`src/rtl/serial_magnitude_comparator.sv`:
```
// Serial MSB-first magnitude comparator fed by per-digit g/e/l results.
// Optional one-hot digit checking: define SERIAL_CMP_ONEHOT_CHECK_EN.
module serial_magnitude_comparator #(
  parameter int DIGITS = 4,
  parameter int CNT_W  = 3
) (
  input  logic             clk,
  input  logic             rst_n,
  input  logic             start,
  input  logic             in_valid,
  input  logic             g_in,
  input  logic             e_in,
  input  logic             l_in,
  output logic             busy,
  output logic             done,
  output logic             gt,
  output logic             eq,
  output logic             lt,
  output logic [CNT_W-1:0] digit_cnt,
  output logic             err
);

  typedef enum logic [1:0] {
    S_IDLE,
    S_CMP,
    S_DONE
  } state_t;

  state_t r_state;
  logic   r_dgt;
  logic   r_dlt;
  logic   r_err;
  logic   w_g;
  logic   w_l;
  logic   w_bad;
  logic   w_ngt;
  logic   w_nlt;
  logic   w_last;

`ifdef SERIAL_CMP_ONEHOT_CHECK_EN
  // A malformed digit is counted but contributes "equal".
  assign w_bad = ~(( g_in & ~e_in & ~l_in) |
                   (~g_in &  e_in & ~l_in) |
                   (~g_in & ~e_in &  l_in));
  assign w_g   = g_in & ~w_bad;
  assign w_l   = l_in & ~w_bad;
  assign err   = r_err;
`else
  logic w_unused_e;
  assign w_unused_e = e_in;
  assign w_bad      = 1'b0;
  assign w_g        = g_in;
  assign w_l        = l_in & ~g_in;
  assign err        = 1'b0;
`endif

  // First non-equal digit wins; later digits cannot override it.
  assign w_ngt  = r_dgt | (~r_dlt & w_g);
  assign w_nlt  = r_dlt | (~r_dgt & w_l);
  assign w_last = (digit_cnt == CNT_W'(DIGITS - 1));

  always_ff @(posedge clk or negedge rst_n) begin
    if (!rst_n) begin
      r_state   <= S_IDLE;
      r_dgt     <= 1'b0;
      r_dlt     <= 1'b0;
      r_err     <= 1'b0;
      busy      <= 1'b0;
      done      <= 1'b0;
      gt        <= 1'b0;
      eq        <= 1'b0;
      lt        <= 1'b0;
      digit_cnt <= '0;
    end else begin
      done <= 1'b0;
      if (start) begin
        r_state   <= S_CMP;
        r_dgt     <= 1'b0;
        r_dlt     <= 1'b0;
        r_err     <= 1'b0;
        busy      <= 1'b1;
        digit_cnt <= '0;
      end else begin
        unique case (r_state)
          S_IDLE: begin
            r_state <= S_IDLE;
          end
          S_CMP: begin
            if (in_valid) begin
              digit_cnt <= digit_cnt + 1'b1;
              r_dgt     <= w_ngt;
              r_dlt     <= w_nlt;
              r_err     <= r_err | w_bad;
              if (w_last) begin
                r_state <= S_DONE;
                busy    <= 1'b0;
                done    <= 1'b1;
                gt      <= w_ngt;
                lt      <= w_nlt;
                eq      <= ~w_ngt & ~w_nlt;
              end
            end
          end
          S_DONE: begin
            r_state <= S_IDLE;
          end
          default: begin
            r_state <= S_IDLE;
            busy    <= 1'b0;
          end
        endcase
      end
    end
  end

endmodule

```
`config.mk`:
```
export PLATFORM = asap7
export DESIGN_NAME = serial_magnitude_comparator
export DESIGN_NICKNAME = d
export VERILOG_FILES = /design/src/rtl/serial_magnitude_comparator.sv
export SDC_FILE = /design/constraint.sdc
export NUM_CORES = 1
export LEC_CHECK = 0
export BUFFER_PORTS_ARGS = -buffer_cell BUFx2_ASAP7_75t_R
export CORE_MARGIN = 3
export CORE_UTILIZATION = 45
export CORNER = BC
export CTS_CLUSTER_DIAMETER = 15
export DETAILED_ROUTE_END_ITERATION = 10
export MAX_ROUTING_LAYER = M5
export PLACE_DENSITY = 0.7
export SETUP_SLACK_MARGIN = 50.0
export SLEW_MARGIN = 20
export SYNTH_ARGS = -nofsm -noshare
export SYNTH_HDL_FRONTEND = slang
export SYNTH_SLANG_ARGS = --single-unit
```
`constraint.sdc`:
```
# times in ps, capacitances in fF
create_clock -name clk -period 185 [get_ports clk]
set_input_delay 18.5 -clock clk [delete_from_list [all_inputs] [get_ports clk]]
set_output_delay 18.5 -clock clk [all_outputs]
set_load 5 [all_outputs]
```
==> results of run 1 <==
## Yosys cell counts (all sizes together)
cell type	n
INV	17
DFFASRHQN	12
AO21	7
AND2	4
AND3	3
OR2	3
OA21	2
OR4	2
XNOR2	2
BUF	1
NAND2	1
NOR2	1
OA211	1
OR3	1
OR5	1
TIEHI	1
TIELO	1
## what timing repair did
item                       CTS  global route
pin swaps                    1             1
gates cloned                 0             0
setup buffers                1             2
hold buffers                 3             1
resized for setup            0             7
setup endpoints to repair    8            10
hold endpoints to repair    12             1
## tightest hold or removal path, stage by stage
cell   delay (ps)
BUFx2          10
BUFx2          12
BUFx2          18
## worst max path at each step
stage                 startpoint  end  cells past startpoint
floorplan           digit_cnt[0]   lt                      4
global placement    digit_cnt[0]   lt                      4
detailed placement  digit_cnt[0]   gt                      4
CTS                   r_state[1]   lt                      4
global route        digit_cnt[1]   lt                      4
finish              digit_cnt[1]   lt                      4
## flip-flops by register name, summed over array words and instances, names as in the netlist
name       cells
busy           1
r_dlt          1
r_dgt          1
lt             1
r_state        2
gt             1
digit_cnt      3
eq             1
done           1
## power breakdown
| part | switching, uW | internal [uW] | total (uW) | leakage, uW |
|---|---|---|---|---|
| combinational | 37.0 | 30.9 | 67.9 | 0.00424 |
| clock | 34.5 | 46.0 | 80.5 | 0.000283 |
| sequential | 3.63 | 80.6 | 84.2 | 0.00130 |
## cells by family (layout without fill, tap and decap cells)
| family | count (synthesis) | count (layout) | share of synthesized area, % |
|---|---|---|---|
| AOI/OAI and AO/OA | 10 | 10 | 11.4 |
| xor gates and xnor gates | 2 | 2 | 3.91 |
| buffers and inverters | 18 | 41 | 10.1 |
| DFF | 12 | 12 | 55.5 |
| other | 2 | 13 | 1.07 |
| and+or+nand+nor | 16 | 16 | 18.0 |
## final cells by class
type | count | area [sq um]
fill | 91 | 4.39
timing repair buffer | 20 | 1.59
sequential | 12 | 4.55
tie | 13 | 0.569
tap | 28 | 0.816
clock buffer | 4 | 0.394
multi-input combinational | 28 | 2.84
inverter | 17 | 0.773
## through the flow
step / instance area (sq um) / utilization [%] / setup WS, ps / hold WS, ps / total power (uW)
after detailed placement: 10.4 / 65.1 / 28.9 / 23.0 / 147
after global placement: 10.4 / 65.1 / 30.0 / 22.9 / 147
after floorplan: 8.68 / - / 35.3 / 1.60 / 130
after global routing: 11.5 / 72.4 / 34.5 / 4.67 / 240
after CTS: 11.1 / 69.5 / 36.8 / 1.25 / 229
final: 11.5 / 72.4 / 38.0 / 4.50 / 233
## per-layer routing
layer  wire length, microns  GRT usage, %  share of wire [%]
M2                       58          3.52                 35
M3                       71          3.24                 42
M6                        0             -                  0
M5                       18          1.45                 11
M7                        0             -                  0
M4                       20          1.44                 12
## layout by cell type, fill, tap and decap left out
cell,instances
BUFx3,4
INVx2,2
OR4x1,2
OA211x2,1
OA21x2,2
NAND2x1,1
NOR2x1,1
TIELOx1,1
OR5x2,1
AND3x1,2
INVx1,15
AO21x1,7
AND3x4,1
TIEHIx1,12
OR2x2,3
XNOR2x2,2
AND2x2,4
BUFx6f,1
DFFASRHQNx1,12
OR3x1,1
BUFx8,1
BUFx2,18
==> results.json, run 1 <==
{
  "crit_path_max_fanout": 6,
  "cts_sinks": 12,
  "fin_tns_setup_ps": 0,
  "nNetsFinal": 102,
  "io_buffers": 13,
  "min_period_ps": 147,
  "end_kind": "flip-flop",
  "slew_violations": 0,
  "io_pins": 16,
  "peakVddDrop_uv": 4980,
  "ant_nets": 0,
  "post_drt_wl_per_cell_microns": 1.38,
  "synth_top_area_share_pct": 55.5,
  "rsz0062_at_grt": "yes",
  "critPathKind": "reg -> reg",
  "synthCells": 60,
  "relSlewSlack_pct": 91.0,
  "worstPathRequired_ps": 203,
  "yosys-top-cells-area": "DFFASRHQNx1 (56%), INVx1 (8.5%), AO21x1 (7.5%)",
  "yosysTopAreaCell": "DFFASRHQNx1",
  "cellPowerDensity_nw_per_um2": 20200,
  "vias": 585,
  "setup_viol": 0,
  "tightest_slew_ps": 28.8,
  "drt-total-wl_microns": 168,
  "syn_avg_cell_area_sq_um": 0.137,
  "status": "completed",
  "hold_viol_final": 0,
  "yosysSeqAreaShare_pct": 55.5,
  "critPathLaunchType": "flip-flop",
  "grt_pass1_wl_microns": 260,
  "path_cells": "OR2x2, OR5x2, INVx2, OA21x2",
  "grt_overflow_total": 0,
  "max_freq_mhz": 6800,
  "cap_violations": 0,
  "initial_core_util_pct": 51.5,
  "fin_cells": 122,
  "htree_levels": 1,
  "dpl.cell_count": 111,
  "rows": 14,
  "reg2reg_to": "lt",
  "drcViolationCount": 0,
  "drtPass1Iterations": 2,
  "grt_max_degree": 8,
  "ff2ff_path_depth": 4,
  "critPathTopFamily": "simple AND/OR/NAND/NOR gates",
  "reg2reg_slack_ps": 38,
  "clkLatencyLatePin_ps": 31,
  "area_growth_syn_to_layout_pct": 40.7,
  "drt_iter0_drc": 11,
  "worstPathArrival_ps": 165,
  "ys_warn_count": 1,
  "grt_pass1_vias": 542,
  "clock_skew_ps": 1.72,
  "cts_tree": "done",
  "hold_class": "in -> async",
  "synth_cell_types": 18,
  "grt_util_all_layers_pct": 2.52,
  "r2r_start": "digit_cnt[1]",
  "cp_slowest_cell": "DFFASRHQNx1",
  "synth-seq-cells": 12,
  "diodes": 0,
  "cts_buffers": 3,
  "die_w_microns": 10.3,
  "cp_slowest_stage_delay_ps": 44,
  "clk_pin_slew_ps": 17,
  "drive_gt1_share_pct": 42.6,
  "period_share_pct": 79.5,
  "via_per_inst": 4.80,
  "gp_congestion": 0.501,
  "die_y_microns": 10.3,
  "clock_path_buffers": 2,
  "synth_area_sq_um": 8.19,
  "die_area_sq_um": 105,
  "root_buffer": "BUFx2",
  "fp.coreArea_sq_um": 15.9,
  "crit_buf_inv": 1,
  "dpl.hpwl_microns": 131,
  "p_leak_uw": 0.00583
}
No activity file was read; power rests on OpenSTA's default activity.
==> run 2: changes to the inputs <==
- ABC_AREA: not set -> 1
- PLACE_DENSITY: 0.7 -> 0.69
- clock period: 185 -> 150 ps (I/O delays scaled with it)
==> results.json, run 2 <==
{
  "die_w_microns": 10.7,
  "tightest_slew_ps": 38.9,
  "power_frac_clock_pct": 25.5,
  "fin_tns_setup_ps": 0,
  "yosysTopAreaCell": "DFFASRHQNx1",
  "largest_reg_flops": 3,
  "ys_warn_count": 1,
  "async_flop_share_pct": 100,
  "drive_gt1_share_pct": 43.9,
  "synth_area_sq_um": 9.75,
  "seqPwrFrac_pct": 37.8,
  "peakVddDrop_uv": 5960,
  "worstPathArrival_ps": 147,
  "crit_path_max_fanout": 4,
  "nFillCells": 101,
  "switching_share_pct": 37.7,
  "post_drt_wl_per_cell_microns": 1.29,
  "nNetsFinal": 123,
  "cap_violations": 0,
  "startpoint": "digit_cnt[0]",
  "root_buffer": "BUFx2",
  "slew_violations": 0,
  "area_growth_syn_to_layout_pct": 45.6,
  "drt-total-wl_microns": 189,
  "hold_class": "in -> reg",
  "internal-power_uw": 159,
  "io_buffers": 13,
  "hold_viol_final": 0,
  "combinationalPowerShare_pct": 36.7,
  "min_period_ps": 130,
  "cellPowerDensity_nw_per_um2": 17900,
  "io_pins": 16,
  "worstPathRequired_ps": 168,
  "min_path_cells": 3,
  "synthCells": 69,
  "final_common_cell": "BUFx3",
  "drcViolationCount": 0,
  "drtPass1Iterations": 2,
  "die_area_sq_um": 114,
  "hold_ws_ps": 2.58,
  "syn_avg_cell_area_sq_um": 0.141,
  "ys_top_cells_by_count": "INVx1 (14), DFFASRHQNx1 (12), OAI21x1 (10)",
  "cts_sinks": 12,
  "ff2ff_path_depth": 5,
  "status": "completed",
  "clk_pin_slew_ps": 16,
  "reg2reg_to": "busy",
  "yosysSeqAreaShare_pct": 46.6,
  "relSlewSlack_pct": 87.9,
  "clkLatencyLatePin_ps": 29,
  "rsz0062_at_grt": "yes",
  "r2r_start": "digit_cnt[0]",
  "worst_hold_path.endpoint": "eq",
  "synth_cell_types": 17,
  "vias": 680,
  "clock_path_buffers": 2,
  "grt_util_all_layers_pct": 2.80,
  "synth_top_area_share_pct": 46.6,
  "hp-start": "l_in",
  "setup_viol": 0,
  "end_kind": "flip-flop",
  "layout_common_cells": "BUFx3 (22), INVx1 (13), DFFASRHQNx1 (12), TIEHIx1 (12), BUFx2 (11)",
  "cts_buffers": 3,
  "top_regs": "digit_cnt (3), r_state (2)",
  "grt_pass1_vias": 656,
  "grt_pass1_wl_microns": 299,
  "synthFlopType": "DFFASRHQNx1",
  "htree_levels": 1,
  "diodes": 0,
  "fp.coreArea_sq_um": 19.8,
  "critPathKind": "reg -> reg",
  "dpl.hpwl_microns": 150,
  "max_freq_mhz": 7720,
  "cts_tree": "done",
  "clock_skew_ps": 1.31,
  "initial_core_util_pct": 49.2,
  "p_switching_uw": 95.8,
  "critPathLaunchType": "flip-flop",
  "period_share_pct": 86.3,
  "synth-seq-cells": 12,
  "via_per_inst": 4.66,
  "die_y_microns": 10.7,
  "yosysMostFrequentCell": "INVx1",
  "rows": 16,
  "p_leak_uw": 0.00781,
  "reg2reg_slack_ps": 20,
  "yosys-top-cells-area": "DFFASRHQNx1 (47%), OAI21x1 (12%), INVx1 (6.3%)",
  "ant_nets": 0,
  "drt_iter0_drc": 3,
  "regMostFlops": "digit_cnt",
  "grt_max_degree": 13,
  "grt_overflow_total": 0,
  "gp_congestion": 0.466
}
-- run 2: cell families (layout without fill, tap and decap cells) --
kind of cell,count (synthesis),in the layout,share of synthesized area [%]
compound gates,17,17,21.5
simple gates,18,18,20.5
other cells,2,13,0.897
flops,12,12,46.6
buf+inv,20,54,10.5
-- run 2: layout make-up --
cell class                 instances  area, sq um  share of cell area (%)
multi-input combinational         35         4.16                    29.3
sequential                        12         4.55                    32.0
tap                               32        0.933                    6.57
tie                               13        0.569                    4.00
timing repair buffer              32         2.80                    19.7
clock buffer                       3        0.219                    1.54
inverter                          19        0.977                    6.88
-- run 2: critical path: stages (launching register included) --
cell and delay [ps]:
DFFASRHQNx1 44, BUFx3 17, NOR2x2 13, NAND2x2 19
AOI21x1 14, AOI21x1 9
-- run 2: worst max path at each step --
stage,to,depth (start not counted)
after floorplan,busy,4
after global placement,digit_cnt[0],5
after detailed placement,digit_cnt[0],5
after CTS,digit_cnt[1],2
after global routing,busy,5
final,busy,5
-- run 2: power by group through the flow --
stage          logic [uW]  clock network [uW]  registers (uW)
2_1_floorplan        51.7                   0            99.0
3_3_place_gp         71.1                   0            98.6
3_5_place_dp         71.7                   0            98.8
4_1_cts              91.6                65.1            96.1
5_1_grt              98.1                68.6            96.5
6_report             93.3                64.9            96.2
-- run 2: what timing repair did --
| action | in CTS | in global routing |
|---|---|---|
| resized for setup | 14 | 0 |
| hold endpoints to repair | 14 | 0 |
| setup buffers | 12 | 3 |
| setup endpoints to repair | 20 | 20 |
| hold buffers | 3 | 0 |
| pin swaps | 5 | 4 |
-- run 2: stage by stage --
step	worst slack, ps	util (%)	instances	cell area (sq um)	power, uW
after floorplan	24.5	-	80	10.3	151
after global placement	25.4	61.5	125	12.2	170
after detailed placement	23.8	61.5	125	12.2	170
after CTS	22.0	70.3	143	13.9	253
after global routing	16.2	71.6	146	14.2	263
final	20.5	71.6	146	14.2	254
-- run 2: per-layer routing --
layer  vias to the layer above  global-route usage (%)  routed length [microns]
M2                         349                    4.64                       75
M6                           0                       -                        0
M4                          13                    1.14                       14
M5                           0                    1.15                       11
M1                         284                       -                        -
M3                          34                    3.67                       88
M7                           -                       -                        0
==> run 3: changes to the inputs <==
- CORE_UTILIZATION: 45 -> 25
- PLACE_DENSITY: 0.69 -> not set
- clock period: 150 -> 110 ps (I/O delays scaled with it)
==> results.json, run 3 (synthesis gave the netlist of run 2 again) <==
{
  "status": "finished with violations",
  "violations": "setup timing",
  "nNetsFinal": 130,
  "startpoint": "digit_cnt[0]",
  "min_path_cells": 3,
  "drcViolationCount": 0,
  "critPathTopFamily": "flip-flops",
  "design_area_sq_um": 15.8,
  "layout_common_cells": "BUFx3 (22), DFFASRHQNx1 (12), TIEHIx1 (12), BUFx2 (12), OAI21x1 (10)",
  "largest_reg_flops": 3,
  "die_y_microns": 12.2,
  "drt_iter0_drc": 14,
  "grt_max_degree": 13,
  "clock_skew_ps": 1.92,
  "dpl.hpwl_microns": 164,
  "ff2ff_path_depth": 6,
  "seqPwrFrac_pct": 31.7,
  "clkLatencyLatePin_ps": 30,
  "io_buffers": 13,
  "vias": 706,
  "reg2reg_slack_ps": -17,
  "die_w_microns": 12.2,
  "area_growth_syn_to_layout_pct": 61.9,
  "top_regs": "digit_cnt (3), r_state (2)",
  "io_pins": 16,
  "cts_tree": "done",
  "peakVddDrop_uv": 5650,
  "critPathKind": "reg -> reg",
  "htree_levels": 1,
  "critPathCapture": "lt",
  "p_switching_uw": 140,
  "initial_core_util_pct": 26.4,
  "timing.final.ws_setup_ps": -17.1,
  "tightest_slew_ps": 40.5,
  "period_share_pct": 116,
  "p_total_uw": 414,
  "fin_tns_setup_ps": -209,
  "cts_buffers": 3,
  "internal-power_uw": 274,
  "grt_util_all_layers_pct": 2.33,
  "crit_top_cell": "NOR2x2",
  "ant_nets": 0,
  "worst-path-stages": 6,
  "setup_viol": 16,
  "grt_overflow_total": 0,
  "switching_share_pct": 33.8,
  "drt-total-wl_microns": 197,
  "hold_class": "in -> reg",
  "drtPass1Iterations": 2,
  "regMostFlops": "digit_cnt",
  "postCtsHoldBufs": 4,
  "regArea_sq_um": 4.55,
  "final_common_cell": "BUFx3",
  "power_frac_clock_pct": 31.8,
  "placed_area_sq_um": 13.4,
  "post_drt_wl_per_cell_microns": 1.19,
  "rsz0062_at_grt": "yes",
  "critPathLaunchType": "flip-flop",
  "nFillCells": 186,
  "multi_input_area_sq_um": 4.16,
  "relSlewSlack_pct": 87.3,
  "end_kind": "flip-flop",
  "root_buffer": "BUFx2",
  "worstPathArrival_ps": 144,
  "max_freq_mhz": 7870,
  "cellPowerDensity_nw_per_um2": 26200,
  "drive_gt1_share_pct": 52.5,
  "crit_buf_inv": 2,
  "grt_pass1_vias": 721,
  "cp_slowest_cell": "DFFASRHQNx1",
  "crit_path_max_fanout": 5,
  "worstPathRequired_ps": 127,
  "hold_viol_final": 0,
  "cp_slowest_stage_delay_ps": 44,
  "r2r_start": "digit_cnt[0]",
  "combinationalPowerShare_pct": 36.5,
  "fp.coreArea_sq_um": 36.9,
  "diodes": 0,
  "reg2reg_to": "lt",
  "min_period_ps": 127,
  "grt_pass1_wl_microns": 337,
  "clock_path_buffers": 2,
  "via_per_inst": 4.25,
  "cap_violations": 0,
  "path_cells": "BUFx3, NOR2x2, INVx3, NOR2x2, NAND2x2, OAI21x1",
  "gp_congestion": 0.500,
  "rows": 22,
  "cts_sinks": 12,
  "p_leak_uw": 0.00941,
  "slew_violations": 0,
  "die_area_sq_um": 150,
  "clk_pin_slew_ps": 17
}
[run 3: cell types whose count changed in the layout (fill, tap and decap cells not counted), sizes merged]
cell,before,now
BUF,35,43
[run 3: worst reg2reg max path: stages (launching register included)]
cell and delay [ps]:
DFFASRHQNx1 44, BUFx3 18, NOR2x2 14, INVx3 9, NOR2x2 9, NAND2x2 10
OAI21x1 10
[run 3: stage by stage]
stage          hold slack [ps]  utilization, %  cells  worst slack, ps
5_1_grt                  0.202            42.8    166            -22.1
3_5_place_dp              15.7            36.4    146            -12.7
6_report                 0.210            42.8    166            -17.1
2_1_floorplan            -5.90               -     80            -15.4
4_1_cts                 -0.646            41.9    162            -17.0
3_3_place_gp              15.7            36.4    146            -11.9
[run 3: routing by layer]
layer	vias up	wire, microns	global-route usage, %
M2	365	71	3.65
M1	299	-	-
M6	0	0	-
M3	35	88	2.98
M7	-	0	-
M4	7	28	1.70
M5	0	8	0.568
[run 3: worst min-delay path by stage]
stage / startpoint / to / slack, ps
floorplan: rst_n / busy / -6
global placement: rst_n / done / 16
detailed placement: rst_n / lt / 16
CTS: g_in / eq / -0.6
global route: g_in / eq / 0.2
finish: g_in / eq / 0.2
[run 3: area by class of cell]
cell class	instances	area share [%]
multi-input combinational	35	26.3
timing repair buffer	39	23.7
sequential	12	28.8
tie	13	3.60
tap	44	8.13
clock buffer	4	2.49
inverter	19	6.93
[run 3: power by group through the flow]
stage               registers [uW]  logic, uW  clock network [uW]
finish                         131        151                 132
global route                   132        159                 138
CTS                            131        143                 133
detailed placement             136        107                   0
global placement               135        107                   0
floorplan                      137       70.9                   0
[run 3: timing repair]
item                       4_1_cts  5_1_grt
pin swaps                        6        5
resized for setup               28        0
hold endpoints to repair        14        1
setup endpoints to repair       20       20
cloned                           0        0
setup buffers                    8        4
